This run uses the ASAP7 PDK with modified .lib files. The gates' delay, capacitance and power values were changed, so the results differ from those of the original ASAP7. The other PDK files (.lef, .gds, wire RC) are unchanged.

==> src/rtl/final_top.sv <==
// Streaming sample processor: power-of-two moving average followed by a
// hysteresis slicer that recovers a bit stream and flags every transition.
//
// Ports:
//   clk        : system clock, rising edge
//   rst_n      : asynchronous active-low reset
//   din        : signed input sample
//   din_valid  : din carries a new sample this cycle
//   avg_out    : signed moving average of the last TAPS accepted samples
//   avg_valid  : strobe, avg_out updated this edge with a full window
//   bit_out    : hysteresis-sliced bit
//   edge_pulse : strobe, bit_out changed this edge
module final_top #(
   parameter int WIDTH     = 12,
   parameter int LOG2_TAPS = 3,
   parameter int THRESH_HI = 100,
   parameter int THRESH_LO = 50
) (
   input  logic             clk,
   input  logic             rst_n,
   input  logic [WIDTH-1:0] din,
   input  logic             din_valid,
   output logic [WIDTH-1:0] avg_out,
   output logic             avg_valid,
   output logic             bit_out,
   output logic             edge_pulse
);

   localparam int TAPS = 1 << LOG2_TAPS;
   localparam int SW   = WIDTH + LOG2_TAPS;
   localparam int FW   = LOG2_TAPS + 1;

   localparam logic signed [WIDTH-1:0] TH_HI = WIDTH'(THRESH_HI);
   localparam logic signed [WIDTH-1:0] TH_LO = WIDTH'(THRESH_LO);
   localparam logic [FW-1:0]           FULL  = FW'(TAPS);

   if (THRESH_LO > THRESH_HI) begin : g_bad_thresh
      $fatal(1, "final_top: THRESH_LO must not exceed THRESH_HI");
   end
   if (LOG2_TAPS < 1 || LOG2_TAPS > 6) begin : g_bad_taps
      $fatal(1, "final_top: LOG2_TAPS must be in 1..6");
   end

   // dly_q[0] is the newest sample, dly_q[TAPS-1] the oldest
   logic [WIDTH-1:0]        dly_q [TAPS];
   logic signed [SW-1:0]    sum_q, sum_d;
   logic [FW-1:0]           fill_q, fill_d;
   logic signed [WIDTH-1:0] avg_q, avg_d;
   logic                    avg_valid_q, avg_valid_d;
   logic                    bit_q, bit_d;
   logic                    edge_q, edge_d;

   logic signed [SW-1:0]    din_ext, old_ext, sum_sh;

   always_comb begin
      din_ext = {{LOG2_TAPS{din[WIDTH-1]}}, din};
      old_ext = {{LOG2_TAPS{dly_q[TAPS-1][WIDTH-1]}}, dly_q[TAPS-1]};
      // The sum of TAPS WIDTH-bit samples always fits in SW bits.
      sum_d   = sum_q + din_ext - old_ext;
      // Arithmetic shift floors toward minus infinity; result fits WIDTH.
      sum_sh  = sum_d >>> LOG2_TAPS;
      avg_d   = sum_sh[WIDTH-1:0];
      fill_d  = (fill_q == FULL) ? fill_q : fill_q + FW'(1);
   end

   always_comb begin
      bit_d = bit_q;
      if (din_valid) begin
         if (avg_d > TH_HI) begin
            bit_d = 1'b1;
         end else if (avg_d < TH_LO) begin
            bit_d = 1'b0;
         end
      end
      avg_valid_d = din_valid && (fill_d == FULL);
      edge_d      = din_valid && (bit_d != bit_q);
   end

   always_ff @(posedge clk or negedge rst_n) begin
      if (!rst_n) begin
         for (int i = 0; i < TAPS; i++) begin
            dly_q[i] <= '0;
         end
         sum_q       <= '0;
         fill_q      <= '0;
         avg_q       <= '0;
         avg_valid_q <= 1'b0;
         bit_q       <= 1'b0;
         edge_q      <= 1'b0;
      end else begin
         avg_valid_q <= avg_valid_d;
         edge_q      <= edge_d;
         if (din_valid) begin
            dly_q[0] <= din;
            for (int i = 1; i < TAPS; i++) begin
               dly_q[i] <= dly_q[i-1];
            end
            sum_q  <= sum_d;
            fill_q <= fill_d;
            avg_q  <= avg_d;
            bit_q  <= bit_d;
         end
      end
   end

   assign avg_out    = avg_q;
   assign avg_valid  = avg_valid_q;
   assign bit_out    = bit_q;
   assign edge_pulse = edge_q;

endmodule

==> config.mk <==
export PLATFORM = asap7
export DESIGN_NAME = final_top
export DESIGN_NICKNAME = d
export VERILOG_FILES = /design/src/rtl/final_top.sv
export SDC_FILE = /design/constraint.sdc
export NUM_CORES = 1
export LEC_CHECK = 0
export ABC_AREA = 1
export BC_NLDM_LIB_FILES = /design/modified/asap7sc7p5t_AO_RVT_FF_nldm_211120.lib /design/modified/asap7sc7p5t_INVBUF_RVT_FF_nldm_220122.lib /design/modified/asap7sc7p5t_OA_RVT_FF_nldm_211120.lib /design/modified/asap7sc7p5t_SIMPLE_RVT_FF_nldm_211120.lib /design/modified/asap7sc7p5t_SEQ_RVT_FF_nldm_220123.lib
export BUFFER_PORTS_ARGS = -buffer_cell BUFx4_ASAP7_75t_R
export CORE_MARGIN = 2.5
export CORE_UTILIZATION = 45
export CORNER = BC
export CTS_BUF_LIST = BUFx16f_ASAP7_75t_R
export DETAILED_ROUTE_END_ITERATION = 16
export PLACE_DENSITY_LB_ADDON = 0.05
export SYNTH_ARGS = -nofsm -noshare
export SYNTH_HDL_FRONTEND = slang
export SYNTH_SLANG_ARGS = --single-unit
export TNS_END_PERCENT = 5
==> constraint.sdc <==
# times in ps, capacitances in fF
create_clock -name clk -period 660 [get_ports clk]
set_input_delay 132 -clock clk [delete_from_list [all_inputs] [get_ports clk]]
set_output_delay 132 -clock clk [all_outputs]
set_load 3 [all_outputs]
==> asap7_excerpts/config.mk <==
# From asap7/config.mk (excerpt)
# A value set with ?= is a default, which the design's own settings replace.
export DONT_USE_CELLS          = *x1p*_ASAP7* *xp*_ASAP7*
export DONT_USE_CELLS          += SDF* ICG*
export PLACE_DENSITY ?= 0.60
export MIN_ROUTING_LAYER       ?= M2
export MIN_CLK_ROUTING_LAYER   ?= M4
export MAX_ROUTING_LAYER       ?= M7
==> asap7_excerpts/tech.lef <==
# From asap7/lef/asap7_tech_1x_201209.lef (excerpt)
LAYER M1
  TYPE ROUTING ;
  DIRECTION VERTICAL ;
  PITCH 0.036 ;
  WIDTH 0.018 ;
END M1
LAYER M2
  TYPE ROUTING ;
  DIRECTION HORIZONTAL ;
  WIDTH 0.018 ;
  PITCH 0.045 0.036 ;
END M2
LAYER M3
  TYPE ROUTING ;
  DIRECTION VERTICAL ;
  PITCH 0.036 ;
  WIDTH 0.018 ;
END M3
LAYER M4
  TYPE ROUTING ;
  DIRECTION HORIZONTAL ;
  PITCH 0.048 ;
  WIDTH 0.024 ;
END M4
LAYER M5
  TYPE ROUTING ;
  DIRECTION VERTICAL ;
  PITCH 0.048 ;
  WIDTH 0.024 ;
END M5
LAYER M6
  TYPE ROUTING ;
  DIRECTION HORIZONTAL ;
  PITCH 0.064 ;
  WIDTH 0.032 ;
END M6
LAYER M7
  TYPE ROUTING ;
  DIRECTION VERTICAL ;
  PITCH 0.064 ;
  WIDTH 0.032 ;
  TYPE ROUTING ;
  DIRECTION VERTICAL ;
END M7
# From asap7/lef/asap7sc7p5t_28_R_1x_220121a.lef (excerpt)
SITE asap7sc7p5t
  CLASS CORE ;
  SIZE 0.054 BY 0.270 ;
END asap7sc7p5t
==> asap7_excerpts/setRC.tcl <==
# From asap7/setRC.tcl (excerpt)
# kohm/um and fF/um, for estimates until the routed wires are extracted.
set_layer_rc -layer M2 -resistance 4.62311E-02 -capacitance 1.84542E-01
set_layer_rc -layer M3 -resistance 3.63251E-02 -capacitance 1.53955E-01
set_layer_rc -layer M4 -resistance 2.03083E-02 -capacitance 1.89434E-01
set_layer_rc -layer M5 -resistance 1.93005E-02 -capacitance 1.71593E-01
set_layer_rc -layer M6 -resistance 1.18619E-02 -capacitance 1.76146E-01
set_layer_rc -layer M7 -resistance 1.25311E-02 -capacitance 1.47030E-01
set_wire_rc -signal -resistance 3.23151E-02 -capacitance 1.73323E-01
set_wire_rc -clock -resistance 5.13971E-02 -capacitance 1.44549E-01
==> asap7_excerpts/modified/cells.lib <==
/* Modified .lib (not the original ASAP7 values) */
/* Excerpt of the modified library that the flow read. It holds, for a selection of cell families,
   the type with the most instances after synthesis of run 1. It also covers part of the worst setup
   path after layout of run 1. Delay tables are given for some arcs of that path, cut to the rows
   and columns near its slews and loads. Where several tables fit an arc's edges, the slowest sets
   its delay; tables that set no delay on this path are left out. Further tables are examples, with
   their first few index points only. All files have the units and conditions of the first.
   Everything else is left out. */
/* /design/modified/asap7sc7p5t_AO_RVT_FF_nldm_211120.lib (modified) */
library (asap7sc7p5t_AO_RVT_FF_nldm_211120) {
  delay_model : table_lookup;
  capacitive_load_unit (1,ff);
  leakage_power_unit : "1pW";
  time_unit : "1ps";
  voltage_unit : "1V";
  nom_voltage : 0.77;
  lu_table_template (delay_template_7x7_x1) {
    variable_1 : input_net_transition;
    variable_2 : total_output_net_capacitance;
  }
  power_lut_template (power_template_7x7_x1) {
    variable_1 : input_transition_time;
    variable_2 : total_output_net_capacitance;
  }
  cell (AOI21x1_ASAP7_75t_R) {
    area : 0.11664;
    leakage_power () {
      value : 106.646;
    }
    pin (Y) {
      direction : output;
      function : "(!A1 * !B) + (!A2 * !B)";
      max_capacitance : 23.04;
      timing () {
        related_pin : "A2";
        timing_sense : negative_unate;
        timing_type : combinational;
        cell_rise (delay_template_7x7_x1) {
          index_1 ("5, 10");
          index_2 ("1.44, 2.88");
          values ( \
            "7.26721, 10.1171", \
            "8.21036, 11.0578" \
          );
        }
      }
      internal_power () {
        related_pin : "B";
        when : "(!A1 * !A2)";
        rise_power (power_template_7x7_x1) {
          index_1 ("5, 10, 20");
          index_2 ("0.36, 0.72, 1.44");
          values ( \
            "0.175392, 0.177974, 0.180658", \
            "0.17244, 0.173873, 0.1764", \
            "0.174733, 0.175245, 0.176165" \
          );
        }
      }
    }
    pin (A1) {
      direction : input;
      capacitance : 1.2026;
      rise_capacitance : 1.18658;
      fall_capacitance : 1.2026;
    }
    pin (A2) {
      direction : input;
      capacitance : 1.05708;
      rise_capacitance : 1.05617;
      fall_capacitance : 1.05708;
    }
    pin (B) {
      direction : input;
      capacitance : 1.20437;
      rise_capacitance : 1.20437;
      fall_capacitance : 1.20196;
    }
  }
}
/* /design/modified/asap7sc7p5t_INVBUF_RVT_FF_nldm_220122.lib (modified) */
library (asap7sc7p5t_INVBUF_RVT_FF_nldm_211120) {
  lu_table_template (delay_template_7x7_x1) {
    variable_1 : input_net_transition;
    variable_2 : total_output_net_capacitance;
  }
  cell (BUFx2_ASAP7_75t_R) {
    area : 0.0729;
    leakage_power () {
      value : 131.338;
    }
    pin (Y) {
      direction : output;
      function : "A";
      max_capacitance : 92.16;
    }
    pin (A) {
      direction : input;
      capacitance : 0.709762;
      rise_capacitance : 0.709762;
      fall_capacitance : 0.709348;
    }
  }
  cell (BUFx4_ASAP7_75t_R) {
    area : 0.10206;
    pin (Y) {
      direction : output;
      function : "A";
      max_capacitance : 184.32;
      timing () {
        related_pin : "A";
        timing_sense : positive_unate;
        timing_type : combinational;
        cell_rise (delay_template_7x7_x1) {
          index_1 ("5, 10, 20");
          index_2 ("2.88, 5.76, 11.52");
          values ( \
            "13.2769, 15.2507, 18.5793", \
            "14.4247, 16.4458, 19.8045", \
            "16.731, 18.6883, 22.0074" \
          );
        }
      }
    }
    pin (A) {
      direction : input;
      capacitance : 0.715818;
      rise_capacitance : 0.715818;
      fall_capacitance : 0.715231;
    }
  }
  cell (INVx1_ASAP7_75t_R) {
    area : 0.04374;
    leakage_power () {
      value : 43.0534;
    }
    pin (Y) {
      direction : output;
      function : "!A";
      max_capacitance : 46.08;
      timing () {
        related_pin : "A";
        timing_sense : negative_unate;
        timing_type : combinational;
        cell_fall (delay_template_7x7_x1) {
          index_1 ("5, 10, 20, 40, 80");
          index_2 ("0.72, 1.44, 2.88, 5.76, 11.52");
          values ( \
            "3.19162, 4.33758, 6.61596, 11.1515, 20.1995", \
            "4.01909, 5.39696, 7.7314, 12.2227, 21.2539", \
            "5.06015, 6.90894, 9.76405, 14.4495, 23.4161", \
            "6.35869, 8.85136, 12.7121, 18.5299, 27.8167", \
            "7.89215, 11.237, 16.3343, 24.2263, 36.0638" \
          );
        }
      }
    }
    pin (A) {
      direction : input;
      capacitance : 0.772599;
      rise_capacitance : 0.772556;
      fall_capacitance : 0.772599;
    }
  }
}
/* /design/modified/asap7sc7p5t_OA_RVT_FF_nldm_211120.lib (modified) */
library (asap7sc7p5t_OA_RVT_FF_nldm_211120) {
  lu_table_template (delay_template_7x7_x1) {
    variable_1 : input_net_transition;
    variable_2 : total_output_net_capacitance;
  }
  cell (OA21x2_ASAP7_75t_R) {
    area : 0.10206;
    leakage_power () {
      value : 127.864;
    }
    pin (Y) {
      direction : output;
      function : "(A1 * B) + (A2 * B)";
      max_capacitance : 92.16;
      timing () {
        related_pin : "A1";
        timing_sense : positive_unate;
        timing_type : combinational;
        cell_rise (delay_template_7x7_x1) {
          index_1 ("5, 10, 20");
          index_2 ("1.44, 2.88, 5.76");
          values ( \
            "17.3581, 20.1666, 24.9774", \
            "18.9801, 21.7892, 26.5962", \
            "22.0898, 24.87, 29.6672" \
          );
        }
      }
    }
    pin (A1) {
      direction : input;
      capacitance : 0.729661;
      rise_capacitance : 0.719942;
      fall_capacitance : 0.729661;
    }
    pin (A2) {
      direction : input;
      capacitance : 0.765218;
      rise_capacitance : 0.765218;
      fall_capacitance : 0.765137;
    }
    pin (B) {
      direction : input;
      capacitance : 0.750859;
      rise_capacitance : 0.750859;
      fall_capacitance : 0.742517;
    }
  }
}
/* /design/modified/asap7sc7p5t_SIMPLE_RVT_FF_nldm_211120.lib (modified) */
library (asap7sc7p5t_SIMPLE_RVT_FF_nldm_250407) {
  lu_table_template (delay_template_7x7) {
    variable_1 : input_net_transition;
    variable_2 : total_output_net_capacitance;
  }
  power_lut_template (power_template_7x7) {
    variable_1 : input_transition_time;
    variable_2 : total_output_net_capacitance;
  }
  cell (AND2x2_ASAP7_75t_R) {
    area : 0.08748;
    cell_leakage_power : 116.065;
    leakage_power () {
      value : 116.065;
    }
    pin (Y) {
      direction : output;
      function : "(A * B)";
      max_capacitance : 92.16;
      timing () {
        related_pin : "A";
        timing_sense : positive_unate;
        timing_type : combinational;
        cell_rise (delay_template_7x7) {
          index_1 ("5, 10, 20");
          index_2 ("1.44, 2.88, 5.76");
          values ( \
            "10.5551, 12.3624, 15.4801", \
            "11.2596, 13.0652, 16.1788", \
            "12.5169, 14.3321, 17.4549" \
          );
        }
      }
    }
    pin (A) {
      direction : input;
      capacitance : 0.605114;
      rise_capacitance : 0.605114;
      fall_capacitance : 0.593033;
    }
    pin (B) {
      direction : input;
      capacitance : 0.617402;
      rise_capacitance : 0.616469;
      fall_capacitance : 0.617402;
    }
  }
  cell (FAx1_ASAP7_75t_R) {
    area : 0.20412;
    cell_leakage_power : 111.981;
    leakage_power () {
      value : 111.981;
    }
    pin (CON) {
      direction : output;
      function : "(!A * !B) + (!A * !CI) + (!B * !CI)";
      max_capacitance : 46.08;
      timing () {
        related_pin : "CI";
        timing_sense : negative_unate;
        timing_type : combinational;
        when : "(!A * B)";
        cell_rise (delay_template_7x7) {
          index_1 ("10, 20");
          index_2 ("0.72, 1.44, 2.88");
          values ( \
            "11.0261, 13.9176, 19.5605", \
            "13.3066, 16.1851, 21.8338" \
          );
        }
      }
    }
    pin (SN) {
      direction : output;
      function : "(A * B * !CI) + (A * !B * CI) + (!A * B * CI) + (!A * !B * !CI)";
      max_capacitance : 46.08;
    }
    pin (A) {
      direction : input;
      capacitance : 2.12501;
      rise_capacitance : 2.12501;
      fall_capacitance : 2.12306;
    }
    pin (B) {
      direction : input;
      capacitance : 2.33166;
      rise_capacitance : 2.32826;
      fall_capacitance : 2.33166;
    }
    pin (CI) {
      direction : input;
      capacitance : 1.71734;
      rise_capacitance : 1.715;
      fall_capacitance : 1.71734;
    }
  }
  cell (NAND2x1_ASAP7_75t_R) {
    area : 0.08748;
    cell_leakage_power : 75.9437;
    leakage_power () {
      value : 75.9437;
    }
    pin (Y) {
      direction : output;
      function : "(!A) + (!B)";
      max_capacitance : 46.08;
      timing () {
        related_pin : "B";
        timing_sense : negative_unate;
        timing_type : combinational;
        cell_fall (delay_template_7x7) {
          index_1 ("5, 10");
          index_2 ("0.72, 1.44");
          values ( \
            "3.45414, 4.49456", \
            "4.22593, 5.47186" \
          );
        }
      }
    }
    pin (A) {
      direction : input;
      capacitance : 1.18688;
      rise_capacitance : 1.18688;
      fall_capacitance : 1.14984;
    }
    pin (B) {
      direction : input;
      capacitance : 1.1886;
      rise_capacitance : 1.18683;
      fall_capacitance : 1.1886;
    }
  }
  cell (NOR2x1_ASAP7_75t_R) {
    area : 0.08748;
    cell_leakage_power : 67.4332;
    leakage_power () {
      value : 67.4332;
    }
    pin (Y) {
      direction : output;
      function : "(!A * !B)";
      max_capacitance : 46.08;
      timing () {
        related_pin : "B";
        timing_sense : negative_unate;
        timing_type : combinational;
        cell_rise (delay_template_7x7) {
          index_1 ("5, 10, 20");
          index_2 ("0.72, 1.44, 2.88");
          values ( \
            "3.94221, 5.23735, 7.73527", \
            "4.85149, 6.22387, 8.74216", \
            "6.01838, 7.85565, 10.8031" \
          );
        }
      }
      internal_power () {
        related_pin : "B";
        rise_power (power_template_7x7) {
          index_1 ("5, 10, 20");
          index_2 ("0.72, 1.44");
          values ( \
            "0.565294, 0.578358", \
            "0.550769, 0.561603", \
            "0.548202, 0.553699" \
          );
        }
      }
    }
    pin (A) {
      direction : input;
      capacitance : 0.980496;
      rise_capacitance : 0.947475;
      fall_capacitance : 0.980496;
    }
    pin (B) {
      direction : input;
      capacitance : 0.993771;
      rise_capacitance : 0.993771;
      fall_capacitance : 0.992007;
    }
  }
  cell (TIEHIx1_ASAP7_75t_R) {
    area : 0.04374;
    cell_leakage_power : 1.11565;
    leakage_power () {
      value : 1.11565;
    }
    pin (H) {
      direction : output;
      function : "1";
    }
  }
  cell (XOR2x2_ASAP7_75t_R) {
    area : 0.16038;
    cell_leakage_power : 184.532;
    leakage_power () {
      value : 184.532;
    }
    pin (Y) {
      direction : output;
      function : "(A * !B) + (!A * B)";
      max_capacitance : 92.16;
      timing () {
        related_pin : "A";
        timing_sense : non_unate;
        timing_type : combinational;
        cell_rise (delay_template_7x7) {
          index_1 ("5, 10");
          index_2 ("1.44, 2.88");
          values ( \
            "18.0726, 20.0952", \
            "19.2206, 21.2465" \
          );
        }
      }
    }
    pin (A) {
      direction : input;
      capacitance : 0.985868;
      rise_capacitance : 0.909532;
      fall_capacitance : 0.985868;
    }
    pin (B) {
      direction : input;
      capacitance : 1.07092;
      rise_capacitance : 1.07092;
      fall_capacitance : 1.06445;
    }
  }
}
/* /design/modified/asap7sc7p5t_SEQ_RVT_FF_nldm_220123.lib (modified) */
library (asap7sc7p5t_SEQ_RVT_FF_nldm_220123) {
  lu_table_template (delay_template_7x7) {
    variable_1 : input_net_transition;
    variable_2 : total_output_net_capacitance;
  }
  power_lut_template (passive_power_template_7x1) {
    variable_1 : input_transition_time;
  }
  cell (DFFASRHQNx1_ASAP7_75t_R) {
    area : 0.37908;
    leakage_power () {
      value : 188.764;
    }
    pin (QN) {
      direction : output;
      function : "IQN";
      max_capacitance : 46.08;
      timing () {
        related_pin : "CLK";
        timing_sense : non_unate;
        timing_type : rising_edge;
        cell_rise (delay_template_7x7) {
          index_1 ("5, 10, 20");
          index_2 ("0.72, 1.44");
          values ( \
            "43.5938, 47.7614", \
            "45.3816, 49.5612", \
            "48.5768, 52.7569" \
          );
        }
      }
    }
    pin (CLK) {
      direction : input;
      capacitance : 0.598751;
      rise_capacitance : 0.598751;
      fall_capacitance : 0.59852;
      internal_power () {
        when : "(!D * !RESETN * !SETN * !QN)";
        rise_power (passive_power_template_7x1) {
          index_1 ("5, 10, 20");
          values ( \
            "0.291015, 0.286804, 0.282726" \
          );
        }
      }
    }
    pin (D) {
      direction : input;
      capacitance : 0.741881;
      rise_capacitance : 0.741881;
      fall_capacitance : 0.738408;
    }
    pin (RESETN) {
      direction : input;
      capacitance : 0.955462;
      rise_capacitance : 0.955462;
      fall_capacitance : 0.952361;
    }
    pin (SETN) {
      direction : input;
      capacitance : 1.38571;
      rise_capacitance : 1.38291;
      fall_capacitance : 1.38571;
    }
    ff (IQN,IQNN) {
      clear : "!SETN";
      clocked_on : "CLK";
      next_state : "!D";
      preset : "!RESETN";
    }
  }
}
Results with the modified .lib:
Word-level counts from Yosys, hierarchy flattened. Index checks and enable logic that the tools add are counted.

Flip-flop bits (word level): 130.

Add/sub/neg operators: 3. Magnitude comparators: 2. Equal/unequal tests: 3. Mux-type cells: 4. Reduce and logical (&&, ||, !) cells: 2.

Operators by type and width (number): $add A15 B12 Y15 (1); $sub A15 B12 Y15 (1); $gt A12 B8 Y1 const B (1); $lt A12 B7 Y1 const B (1); $eq A4 B4 Y1 const B (2); $add A4 B1 Y4 const B (1); $mux W4 (1); $mux W1 (3); $logic_and A1 B1 Y1 (2); $ne A1 B1 Y1 (1).

Logic depth before layout (Yosys ltp). Gate-level depths: netlist of run 1.

Depth in word-level cells: 8. Depth in mapped cells: 19. Mapped depth without buffers: 19.

Worst setup path before layout of run 1. Ideal clock, no wire load.

Path type: input port to flip-flop. From: input din[1]. To: register edge_q (netlist: edge_pulse). Arrival: 337.4 ps. Slack: 305.5 ps. Cell stages on the path: 19. Buffers on the path: 0. Cells stage by stage: INVx1 FAx1 FAx1 INVx1 FAx1 INVx1 AOI21x1 NOR2x1 NOR2x1 NOR2x1 NAND2x1 NOR2x1 NOR2x1 NAND2x1 AOI21x1 INVx1 AOI21x1 NOR2x1 NOR2x2.

Word-level cells in the longest chain between the ends: 8.

Ends and longest elaborated chain: from (decl) (line 21) `input logic [WIDTH-1:0] din,`; $add A15 B12 Y15 * (line 59) `sum_d = sum_q + din_ext - old_ext;`; $sub A15 B12 Y15 * (line 59); $lt A12 B7 Y1 (line 71) `end else if (avg_d < TH_LO) begin`; $mux W1 (line 71); $mux W1 * (line 69) `if (avg_d > TH_HI) begin`; $mux W1 * (line 68) `if (din_valid) begin`; $ne A1 B1 Y1 * (line 76) `edge_d = din_valid && (bit_d != bit_q);`; $logic_and A1 B1 Y1 * (line 76); named net edge_d (line 51) `logic edge_q, edge_d;`; to (signal assigned) (line 92) `edge_q <= edge_d;`; to (decl) (line 51).

Mark *: on every way through the listed nets, which the timed path passes. The rest lies on a longest branch. A chain may end at the register's enable or synchronous reset.

Final worst setup path of run 1. Ends and elaborated chain as after synthesis.

Cells and area after synthesis of run 1, for the excerpt's cell types.
Cells by type: NOR2x1 (number 127, area 11.110 sq um); DFFASRHQNx1 (number 118, area 44.731 sq um); INVx1 (number 90, area 3.937 sq um); AOI21x1 (number 80, area 9.331 sq um); AND2x2 (number 55, area 4.811 sq um); NAND2x1 (number 40, area 3.499 sq um); BUFx2 (number 37, area 2.697 sq um); FAx1 (number 15, area 3.062 sq um); XOR2x2 (number 6, area 0.962 sq um); OA21x2 (number 2, area 0.204 sq um); TIEHIx1 (number 1, area 0.044 sq um); types not in the excerpt (12) (number 119, area 13.253 sq um); all cells (number 690, area 97.642 sq um).

Slew, load and delay along the final worst setup path of run 1. Loads are pin plus wire capacitance. Wire resistance can move a delay away from a plain table lookup.

Path type: input port to flip-flop. Arrival at the input port: 132.0 ps.

Arc by arc: BUFx4 (arc A to Y, transitions rise to rise, input wire delay 0.1 ps, slew at the input 0.2 ps, fanout 2, output load 1.52 fF, arc delay 11.3 ps, arrival at the output 143.3 ps); INVx1 (arc A to Y, transitions rise to fall, input wire delay 0.1 ps, slew at the input 5.7 ps, fanout 1, output load 2.56 fF, arc delay 6.0 ps, arrival at the output 149.5 ps); FAx1 (arc A to CON, transitions fall to rise, input wire delay 0.4 ps, slew at the input 10.3 ps, fanout 3, output load 4.31 fF, arc delay 25.2 ps, arrival at the output 175.1 ps); FAx1 (arc CON to SN, transitions rise to fall, input wire delay 0.0 ps, slew at the input 48.9 ps, fanout 1, output load 2.40 fF, arc delay 17.3 ps, arrival at the output 192.4 ps); FAx1 (arc B to CON, transitions fall to rise, input wire delay 0.1 ps, slew at the input 38.2 ps, fanout 4, output load 4.48 fF, arc delay 32.9 ps, arrival at the output 225.5 ps); INVx1 (arc A to Y, transitions rise to fall, input wire delay 0.4 ps, slew at the input 50.6 ps, fanout 2, output load 3.18 fF, arc delay 14.2 ps, arrival at the output 240.0 ps); FAx1 (arc CI to CON, transitions fall to rise, input wire delay 0.2 ps, slew at the input 18.6 ps, fanout 1, output load 1.11 fF, arc delay 14.5 ps, arrival at the output 254.8 ps); INVx1 (arc A to Y, transitions rise to fall, input wire delay 0.1 ps, slew at the input 31.8 ps, fanout 3, output load 3.91 fF, arc delay 13.3 ps, arrival at the output 268.2 ps); AOI21x1 (arc A1 to Y, transitions fall to rise, input wire delay 0.3 ps, slew at the input 18.3 ps, fanout 2, output load 2.50 fF, arc delay 11.2 ps, arrival at the output 279.7 ps); NOR2x1 (arc B to Y, transitions rise to fall, input wire delay 0.1 ps, slew at the input 15.7 ps, fanout 3, output load 4.12 fF, arc delay 11.0 ps, arrival at the output 290.8 ps); NOR2x1 (arc B to Y, transitions fall to rise, input wire delay 0.5 ps, slew at the input 18.1 ps, fanout 1, output load 1.05 fF, arc delay 6.6 ps, arrival at the output 297.8 ps); NOR2x1 (arc B to Y, transitions rise to fall, input wire delay 0.1 ps, slew at the input 8.4 ps, fanout 4, output load 4.26 fF, arc delay 9.9 ps, arrival at the output 307.8 ps); NAND2x1 (arc A to Y, transitions fall to rise, input wire delay 0.4 ps, slew at the input 17.3 ps, fanout 1, output load 1.06 fF, arc delay 8.6 ps, arrival at the output 316.8 ps); NOR2x1 (arc B to Y, transitions rise to fall, input wire delay 0.1 ps, slew at the input 9.2 ps, fanout 1, output load 1.02 fF, arc delay 5.1 ps, arrival at the output 321.9 ps); NOR2x1 (arc B to Y, transitions fall to rise, input wire delay 0.0 ps, slew at the input 8.1 ps, fanout 1, output load 1.25 fF, arc delay 5.5 ps, arrival at the output 327.4 ps); NAND2x1 (arc B to Y, transitions rise to fall, input wire delay 0.1 ps, slew at the input 7.3 ps, fanout 1, output load 1.10 fF, arc delay 4.4 ps, arrival at the output 331.9 ps); AOI21x1 (arc A2 to Y, transitions fall to rise, input wire delay 0.0 ps, slew at the input 5.6 ps, fanout 2, output load 1.85 fF, arc delay 8.1 ps, arrival at the output 340.1 ps); INVx1 (arc A to Y, transitions rise to fall, input wire delay 0.1 ps, slew at the input 12.3 ps, fanout 1, output load 1.24 fF, arc delay 5.3 ps, arrival at the output 345.5 ps); AOI21x1 (arc A1 to Y, transitions fall to rise, input wire delay 0.1 ps, slew at the input 6.4 ps, fanout 2, output load 2.16 fF, arc delay 8.6 ps, arrival at the output 354.1 ps); NOR2x1 (arc B to Y, transitions rise to fall, input wire delay 0.2 ps, slew at the input 14.1 ps, fanout 1, output load 2.02 fF, arc delay 7.6 ps, arrival at the output 361.9 ps); NOR2x2 (arc B to Y, transitions fall to rise, input wire delay 0.1 ps, slew at the input 11.1 ps, fanout 1, output load 0.80 fF, arc delay 4.4 ps, arrival at the output 366.4 ps).

Arrival: 366.4 ps. Data required time: 676.3 ps. Slack: 309.9 ps.

Results with the modified .lib:
==> results.md, run 1 <==
* Leak at 67.7 nW
* Hold buffers post-CTS at 0
* Die Span X at 19.7 µm
* Setup TNS at 0 ps
* Syn Area/Cell at 0.142 µm²
* Post-Route WL at 1.63 mm
* Layout area overhead at 16.1%
* Post-synthesis cell type count at 23
* Starting Density at 46.5%
* Slew Limit Fails at 0
* Worst r2r src: sum_q[1]
* Leading area contributor after synthesis: DFFASRHQNx1
* Resized Gates After CTS at 0
* RSZ-0062 raised after global routing: false
* Die height at 19.7 µm
* Fillers at 1111
* Critical Path AT at 366 ps
* Share of cells above drive strength 1 at 19.1%
* Minimum clock period at 350 ps
* Worst hold path class: reg -> reg
* Num ports at 30
* Critical path launch point type: primary input
* CP required at 676 ps
* R2R setup slack at 356 ps
* Buf/Inv on CP at 5
* Maximum clock rate at 2.86 GHz
* Clock transition at path regs at 7 ps
* Max-slew headroom at 43.8%
* Global route overflow at 0
* Most numerous cell in the Yosys netlist: NOR2x1
* Reg-to-reg critical path endpoint: edge_pulse
* DR DRC count at 0
* CP endpoint kind: flop
* Antenna diodes at 0
* Max Root-Sink Buffers at 2
* Root buffer cell: BUFx16f
* Final period util at 53.0%
* Setup-failing EPs final at 0
* VDD IR max at 4.66 mV
* Post-Synthesis Cells at 690
* Yosys warns at 1
* Worst-path maximum fanout at 4
* Total number of clock tree sinks at 118
* Setup repair bufs after CTS at 0
* Fin nets at 851
* Power, Total at 0.00145 W
* DR WL/cell at 1.74 µm
* Vias in the first global route at 5684
* ANT nets after route at 0
* Post-synthesis cell area at 97.6 µm²
* Die area at 389 µm²
* Max H-tree Level at 4
* Final Hold Fails at 0
* GP Congestion at 0.537
* CP delay by family, top: adder cells
* DR iter-0 viols at 131
* Max Cap Viol at 0
* Synth top area share at 45.8%
* Row cnt at 53
* Pre-antenna DRT Iters at 4
* Async SR Flop Fraction at 100%
* Wire length of the first global-routing pass at 2.75 mm
* Post-synthesis sequential area ratio at 45.8%
* Status: finished clean
* Crit path from: din[1]
* Critical-path cell list: BUFx4 -> INVx1 -> FAx1 -> FAx1 -> INVx1 -> FAx1 -> INVx1 -> AOI21x1 -> NOR2x1 -> NOR2x1 -> NOR2x1 -> NAND2x1 -> NOR2x1 -> NOR2x1 -> NAND2x1 -> AOI21x1 -> INVx1 -> AOI21x1 -> NOR2x1 -> NOR2x2
* Clock latency on the worst-skew pair at 42 ps
* Num CTS Buffers at 17
* Number of stages on the worst setup path at 20
* Top post-synthesis cells by count: 127 x NOR2x1, 118 x DFFASRHQNx1, 90 x INVx1, 80 x AOI21x1, 62 x AO21x1
* Slowest stage delay, CP at 42 ps
* Critical path's most frequent cell: NOR2x1
* GRT Overall Usage at 5.34%
* Worst-Margin Slew at 180 ps
* Worst clock skew at 11.9 ps
* Largest net degree at the start of global routing at 119
* Crit path max-delay cell type: FAx1
* Core region area at 210 µm²
* Worst r2r path cells at 18
* Via/cell ratio at 6.08
* Worst setup path end: edge_pulse
* DP HPWL at 1.16 mm
* PortBufs at 29
* DR vias at 5712
* Register bit count reported by yosys at 118
* Main area contributors after synthesis: DFFASRHQNx1 46%, NOR2x1 11%, AOI21x1 9.6%, AO21x1 5.6%, AND2x2 4.9%
* CTS tree: built
* Synth Flop Type: DFFASRHQNx1
* Power Dens Cells at 12800 nW/µm²
* Critical path type: in -> reg
state kept, by name (all words and copies together), names as in the netlist:
| name | count |
|---|---|
| sum_q | 15 |
| bit_out | 1 |
| fill_q | 4 |
| dly_q | 96 |
| edge_pulse | 1 |
| avg_valid | 1 |
per-layer routing:
metal / track usage (%) / vias to the layer above / routed length [µm]
M1: - / 2227 / -
M2: 11.8 / 3300 / 652
M3: 11.2 / 156 / 858
M4: 1.58 / 29 / 90
M5: 1.33 / 0 / 32
M6: 0 / 0 / 0
M7: 0 / - / 0
worst min path at each step:
stage | startpoint | slack [ps] | endpoint | cells after the start
floorplan | dly_q[51] | 41 | dly_q[51] | 1
global placement | dly_q[67] | 42 | dly_q[67] | 1
detailed placement | dly_q[57] | 43 | dly_q[57] | 1
CTS | dly_q[57] | 43 | dly_q[57] | 1
global route | dly_q[89] | 41 | dly_q[77] | 2
finish | dly_q[89] | 39 | dly_q[77] | 2
power by group:
group	internal, W	leakage, nW	switching [W]
Clock	0.000190	9.36	0.000163
Sequential	0.000273	14.0	0.0000559
Combinational	0.000249	44.3	0.000523
cells in the final DEF, fill, tap and decap left out:
cell	netlist	routed
NAND3x1	3	3
MAJx2	2	2
BUFx6f	0	1
INVx5	0	2
AO21x1	62	62
INVx2	9	17
AOI21x1	80	80
AND3x1	1	1
AND2x2	55	55
XNOR2x2	4	4
OA21x2	2	2
NAND2x1	40	40
INVx1	90	89
FAx1	15	15
TIEHIx1	1	118
INVx4	0	4
BUFx24	0	1
NOR2x2	11	11
BUFx16f	0	17
NAND2x2	5	5
DFFASRHQNx1	118	118
AO221x2	1	1
AND4x1	1	1
BUFx3	0	1
INVx6	0	1
NOR3x1	18	18
NOR2x1	127	127
BUFx4	0	29
XOR2x1	2	2
XOR2x2	6	6
metrics by stage:
stage	instances	util [%]	hold WS [ps]	setup slack [ps]	area [µm²]
2_1_floorplan	807	-	41.3	305	103
3_3_place_gp	907	50.6	42.2	280	106
5_1_grt	939	53.9	40.9	301	113
3_5_place_dp	907	50.6	42.5	275	106
4_1_cts	938	53.7	42.7	309	113
6_report	939	53.9	38.7	310	113
worst register-to-register path, stage delays in order (launching register included):
cell	delay [ps]
DFFASRHQNx1	57
FAx1	48
FAx1	33
INVx1	15
FAx1	15
INVx1	13
AOI21x1	11
NOR2x1	11
NOR2x1	7
NOR2x1	10
NAND2x1	9
NOR2x1	5
NOR2x1	6
NAND2x1	4
AOI21x1	8
INVx1	5
AOI21x1	9
NOR2x1	8
NOR2x2	4
layout make-up:
class                           instances  area (µm²)  area share (%)
Tie cell                              118        5.16            4.55
Clock buffer                           17        5.45            4.81
Multi-Input combinational cell        435        45.7            40.3
Clock inverter                         14        1.08           0.952
Tap cell                              106        3.09            2.73
Sequential cell                       118        44.7            39.5
Inverter                               99        4.48            3.95
Timing Repair Buffer                   32        3.63            3.20
cell families after synthesis:
kind of cell	after synthesis	share of synthesized area, %
AO/OA/AOI/OAI	145	15.5
XOR/XNOR	12	2.00
adder cells (fa/ha/maj)	17	3.40
buffers and inverters	136	7.33
flip-flops	118	45.8
other	1	0.0448
AND/OR/NAND/NOR	261	25.9
Power figures use the tool's default switching activity.
==> run 2: changes to the inputs <==
Settings changed: ABC_AREA 1 to 0.
Clock period 660 ps to 310 ps, I/O delays scaled along.
Results with the modified .lib:
==> run 2 against run 1 <==
  * Setup slack got worse by 300 ps
  * Count of clock-buffer cells in the layout is the same
  * Utilization grew 1.8 points
  * Die area down 5.3%
  * Power is 100% higher
  * First-iteration DRC count grew 9.2%
  * Sequential power up 120%
  * Final cell count fell by 6.5%
  * Sequential share of layout area increased by 1.7 points
  * Critical path type is now reg -> reg
  * Critical endpoint unchanged
  * Largest cell class is now flip-flops and latches
  * Largest power group unchanged
==> results.md, run 2 <==
* Worst r2r src: sum_q[1]
* Slowest stage delay, CP at 45 ps
* VDD IR max at 8.95 mV
* Top post-synthesis cells by count: 118 x DFFASRHQNx1, 81 x INVx1, 81 x NAND2x1, 80 x OA21x2, 37 x BUFx2
* Post-Route WL at 1.58 mm
* Row cnt at 51
* Final core occ at 55.7%
* Total number of clock tree sinks at 118
* Synth Flop Type: DFFASRHQNx1
* Yosys warns at 1
* CP required at 341 ps
* R2R setup slack at 9 ps
* Power Dens Cells at 27200 nW/µm²
* Die area at 369 µm²
* Share of cells above drive strength 1 at 33.0%
* WHS at 20.1 ps
* DR vias at 5518
* Root buffer cell: BUFx16f
* GRT Overall Usage at 5.34%
* Top reg by flops: dly_q
* Main area contributors after synthesis: DFFASRHQNx1 49%, OA21x2 9.0%, NAND2x1 7.8%, INVx1 3.9%, FAx1 3.4%
* CP endpoint kind: flop
* Worst-Margin Slew at 272 ps
* Maximum clock rate at 3.32 GHz
* Global route overflow at 0
* Pre-antenna DRT Iters at 3
* Critical path type: reg -> reg
* Synth top area share at 49.3%
* Minimum clock period at 301 ps
* Most numerous cell in the Yosys netlist: DFFASRHQNx1
* Critical-path cell list: BUFx3 -> FAx1 -> FAx1 -> INVx1 -> FAx1 -> MAJx2 -> AOI211x1 -> AO21x2 -> AO21x1 -> XOR2x2 -> OR5x1 -> OA221x2 -> AO21x2
* Post-synthesis cell area at 90.8 µm²
* Max Root-Sink Buffers at 2
* Most frequent cells in the layout: 118 x DFFASRHQNx1, 118 x TIEHIx1, 82 x INVx1
* Leading area contributor after synthesis: DFFASRHQNx1
* DR DRC count at 0
* Die Span X at 19.2 µm
* DR WL/cell at 1.80 µm
* Biggest regs: dly_q x96, sum_q x15, fill_q x4
* Setup TNS at 0 ps
* Clock transition at path regs at 7 ps
* Post-Synthesis Cells at 604
* DR iter-0 viols at 143
* Layout area overhead at 19.6%
* Die height at 19.2 µm
* PortBufs at 29
* CTS tree: built
* DP HPWL at 1.10 mm
* Num CTS Buffers at 17
* Max reg flops at 96
* Clock latency on the worst-skew pair at 37 ps
* ANT nets after route at 0
* Post-synthesis cell type count at 34
* Largest net degree at the start of global routing at 100
* Max-slew headroom at 15.2%
* Post-synthesis sequential area ratio at 49.3%
* RSZ-0062 raised after global routing: true
* Vias in the first global route at 5271
* GP Congestion at 0.540
* Leak at 66.5 nW
* Storage element area at 44.7 µm²
* Worst-path maximum fanout at 3
* Max Cap Viol at 0
* Core region area at 195 µm²
* Fin nets at 793
* Syn Area/Cell at 0.150 µm²
* Worst clock skew at 4.21 ps
* Antenna diodes at 0
* Critical path launch point type: flop
* Status: finished clean
* Reg-to-reg critical path endpoint: edge_pulse
* Slew Limit Fails at 0
* Via/cell ratio at 6.28
* Critical path's most frequent cell: FAx1
* Max H-tree Level at 4
* Starting Density at 46.6%
* Register bit count reported by yosys at 118
* Worst hold path class: in -> async
* Wire length of the first global-routing pass at 2.57 mm
* Crit path max-delay cell type: DFFASRHQNx1
* Critical Path AT at 332 ps
* Worst r2r path cells at 13
* Final period util at 97.2%
* Multi-input logic area at 39.8 µm²
* Num ports at 30
* Async SR Flop Fraction at 100%
* Fillers at 1045
* Setup-failing EPs final at 0
* Final Hold Fails at 0
* Hold buffers post-CTS at 0
[run 2: area by class of cell]
type	instances	area share, %
clock buffer	17	5.02
tap	102	2.74
timing repair buffer	60	5.33
clock inverter	15	1.03
tie	118	4.75
sequential	118	41.2
inverter	81	3.28
multi-input combinational	367	36.6
[run 2: worst max path at each step]
| stage | start | end | slack (ps) | depth (start not counted) |
|---|---|---|---|---|
| after floorplan | din[1] | edge_pulse | 1 | 13 |
| after CTS | sum_q[2] | edge_pulse | 1 | 10 |
| after global routing | sum_q[1] | edge_pulse | -0.9 | 13 |
| after detailed placement | din[1] | edge_pulse | -23 | 14 |
| final | sum_q[1] | edge_pulse | 9 | 13 |
| after global placement | din[1] | edge_pulse | -17 | 14 |
[run 2: where the power goes]
part	internal [W]	switching (W)	leakage [nW]
clock network	0.000403	0.000349	9.38
registers	0.000607	0.000116	14.3
logic	0.000665	0.000817	42.8
total	0.00167	0.00128	66.5
[run 2: stage by stage]
stage,setup WS [ps],instances,area (µm²),power [W]
3_5_place_dp,-22.6,842,102,0.00220
3_3_place_gp,-17.0,842,102,0.00218
5_1_grt,-0.948,878,109,0.00306
2_1_floorplan,1.05,721,95.9,0.00190
4_1_cts,1.35,877,108,0.00297
6_report,8.67,878,109,0.00296
[run 2: critical path: cells and delay by family (launching register included)]
kind	cells	cell delay (ps)
xor+xnor	1	15
flops	1	45
compound gates	5	84
buf+inv	2	24
simple gates	1	27
fa+ha+maj	4	97
[run 2: logic make-up (layout without fill, tap and decap cells)]
logic type	after synthesis	in the layout	synth area share [%]
xor+xnor	25	25	4.42
buf+inv	118	173	6.87
compound gates	152	152	18.1
other cells	1	118	0.0482
fa+ha+maj	25	25	4.82
simple gates	165	165	16.4
flops	118	118	49.3
[run 2: what timing repair did]
| action | in CTS | in global routing |
|---|---|---|
| hold endpoints to repair | 0 | 0 |
| gates resized for setup | 0 | 1 |
| pin swaps | 1 | 4 |
| setup buffers | 3 | 1 |
| setup endpoints to repair | 2 | 2 |
[run 2: per-layer routing]
metal / global-route usage [%] / wire length, µm / vias up
M5: 1.64 / 45 / 0
M6: 0 / 0 / 0
M4: 1.71 / 87 / 39
M1: - / - / 2091
M7: 0 / 0 / -
M2: 11.3 / 618 / 3211
M3: 11.3 / 826 / 177
==> run 3: changes to the inputs <==
Settings changed: CORE_UTILIZATION 45 to 40.
Results with the modified .lib:
==> run 3 against run 2 <==
  * First-iteration DRC count rose by 9.8%
  * Cell area rose by 0.62%
  * Sequential share of layout area fell by 0.25 points
  * Setup slack improved by 0.57 ps
  * Clock power barely moved
  * Register-to-register slack barely moved
  * Sequential cell count did not move
  * Power rose by 0.33%
  * Global-route usage fell by 0.37 points
  * Hold slack improved by 8.8 ps
  * Sequential power barely moved
  * Final cell count rose by 1.5%
==> results.md, run 3 (same netlist as run 2, synthesis figures left out) <==
* Worst-Margin Slew at 116 ps
* Biggest regs: dly_q x96, sum_q x15, fill_q x4
* Wire length of the first global-routing pass at 2.66 mm
* Final period util at 97.0%
* Die Span X at 20.1 µm
* Core region area at 223 µm²
* Largest net degree at the start of global routing at 60
* Row cnt at 55
* Slowest stage delay, CP at 59 ps
* R2R setup slack at 9 ps
* Hold buffers post-CTS at 0
* Final Hold Fails at 0
* Leak at 67.0 nW
* Top reg by flops: dly_q
* Worst hold path class: in -> async
* CP endpoint kind: flop
* Max Root-Sink Buffers at 2
* CP required at 328 ps
* Most frequent cells in the layout: 118 x DFFASRHQNx1, 118 x TIEHIx1, 81 x INVx1, 81 x NAND2x1, 80 x OA21x2
* Maximum clock rate at 3.32 GHz
* Die area at 403 µm²
* ANT nets after route at 0
* Post-DP Area at 102 µm²
* GP Congestion at 0.531
* Total number of clock tree sinks at 118
* Reg-to-reg critical path endpoint: edge_pulse
* Design area at 109 µm²
* DR iter-0 viols at 157
* Minimum clock period at 301 ps
* Worst clock skew at 5.46 ps
* Share of cells above drive strength 1 at 33.5%
* WHS at 28.8 ps
* Layout area overhead at 20.3%
* Critical Path AT at 319 ps
* PortBufs at 29
* Fillers at 1167
* Global route overflow at 0
* Via/cell ratio at 6.27
* Max-slew headroom at 63.6%
* Status: finished clean
* CTS tree: built
* RSZ-0062 raised after global routing: false
* Vias in the first global route at 5404
* DR DRC count at 0
* Num ports at 30
* Max Cap Viol at 0
* Antenna diodes at 0
* Setup TNS at 0 ps
* Clock latency on the worst-skew pair at 39 ps
* Max H-tree Level at 4
* Fin nets at 799
* DR vias at 5583
* Clock transition at path regs at 7 ps
* Critical-path cell list: FAx1 -> AND2x2 -> MAJx2 -> OR2x2 -> OA21x2 -> OR3x2 -> OA211x2 -> OR4x1 -> OAI22x1 -> AO21x2
* Setup-failing EPs final at 0
* Num CTS Buffers at 17
* Critical path launch point type: flop
* DR WL/cell at 1.80 µm
* VDD IR max at 9.26 mV
* Starting Density at 40.7%
* Power Dens Cells at 27200 nW/µm²
* Worst r2r src: sum_q[4]
* Slew Limit Fails at 0
* Root buffer cell: BUFx16f
* Max reg flops at 96
* Worst-path maximum fanout at 4
* Crit path max-delay cell type: DFFASRHQNx1
* Worst r2r path cells at 10
* Pre-antenna DRT Iters at 4
* GRT Overall Usage at 4.97%
* Critical path type: reg -> reg
* DP HPWL at 1.12 mm
* Die height at 20.1 µm
* Final core occ at 49.0%
* Post-Route WL at 1.60 mm
* Crit path from: sum_q[4]
-- run 3: changes by cell type in the layout (fill, tap and decap cells not counted) --
cell,previous run,this run
BUFx3,29,36
BUFx6f,2,1
INVx4,1,2
INVx1,82,81
INVx3,3,2
-- run 3: timing repair --
| item | CTS | global route |
|---|---|---|
| pin swaps | 10 | 3 |
| setup buffers | 5 | 3 |
| setup endpoints to repair | 2 | 2 |
| gates resized for setup | 1 | 0 |
-- run 3: how the worst max path moves through the flow --
stage / to / slack, ps
finish: edge_pulse / 9
global route: edge_pulse / 0.07
CTS: edge_pulse / -1
detailed placement: edge_pulse / -26
global placement: edge_pulse / -21
floorplan: edge_pulse / 1
-- run 3: routing by layer --
| layer | GRT usage [%] | vias up | wire length (µm) |
|---|---|---|---|
| M7 | 0 | - | 0 |
| M6 | 0 | 0 | 0 |
| M5 | 1.35 | 0 | 38 |
| M4 | 1.43 | 34 | 73 |
| M3 | 10.4 | 156 | 847 |
| M2 | 10.9 | 3291 | 644 |
| M1 | - | 2102 | - |
-- run 3: through the flow --
stage / total power [W] / instances / worst slack (ps)
final: 0.00297 / 891 / 9.24
after global placement: 0.00218 / 852 / -21.0
after global routing: 0.00308 / 891 / 0.0707
after floorplan: 0.00190 / 721 / 1.05
after detailed placement: 0.00219 / 852 / -26.1
after CTS: 0.00297 / 888 / -1.40
-- run 3: where the power goes --
part / leakage, nW / internal, W / switching [W]
logic: 43.3 / 0.000672 / 0.000823
registers: 14.3 / 0.000607 / 0.000114
clock network: 9.38 / 0.000403 / 0.000346
total: 67.0 / 0.00168 / 0.00128
-- run 3: worst max-delay path, delay by kind of cell, from the launching register on --
family                     cells  cell delay (ps)
adders and majority gates      2               67
AOI/OAI and AO/OA              4               76
and+or+nand+nor                4               77
DFF                            1               59
-- run 3: final cells by class --
class,instances,area [µm²],area share (%)
flip-flops and latches,118,44.7,40.9
clock inverters,14,1.09,1.00
well taps,110,3.21,2.94
repair buffers,66,6.25,5.73
inverters,81,3.56,3.26
multi-input cells,367,39.8,36.4
tie cells,118,5.16,4.72
clock buffers,17,5.45,4.99
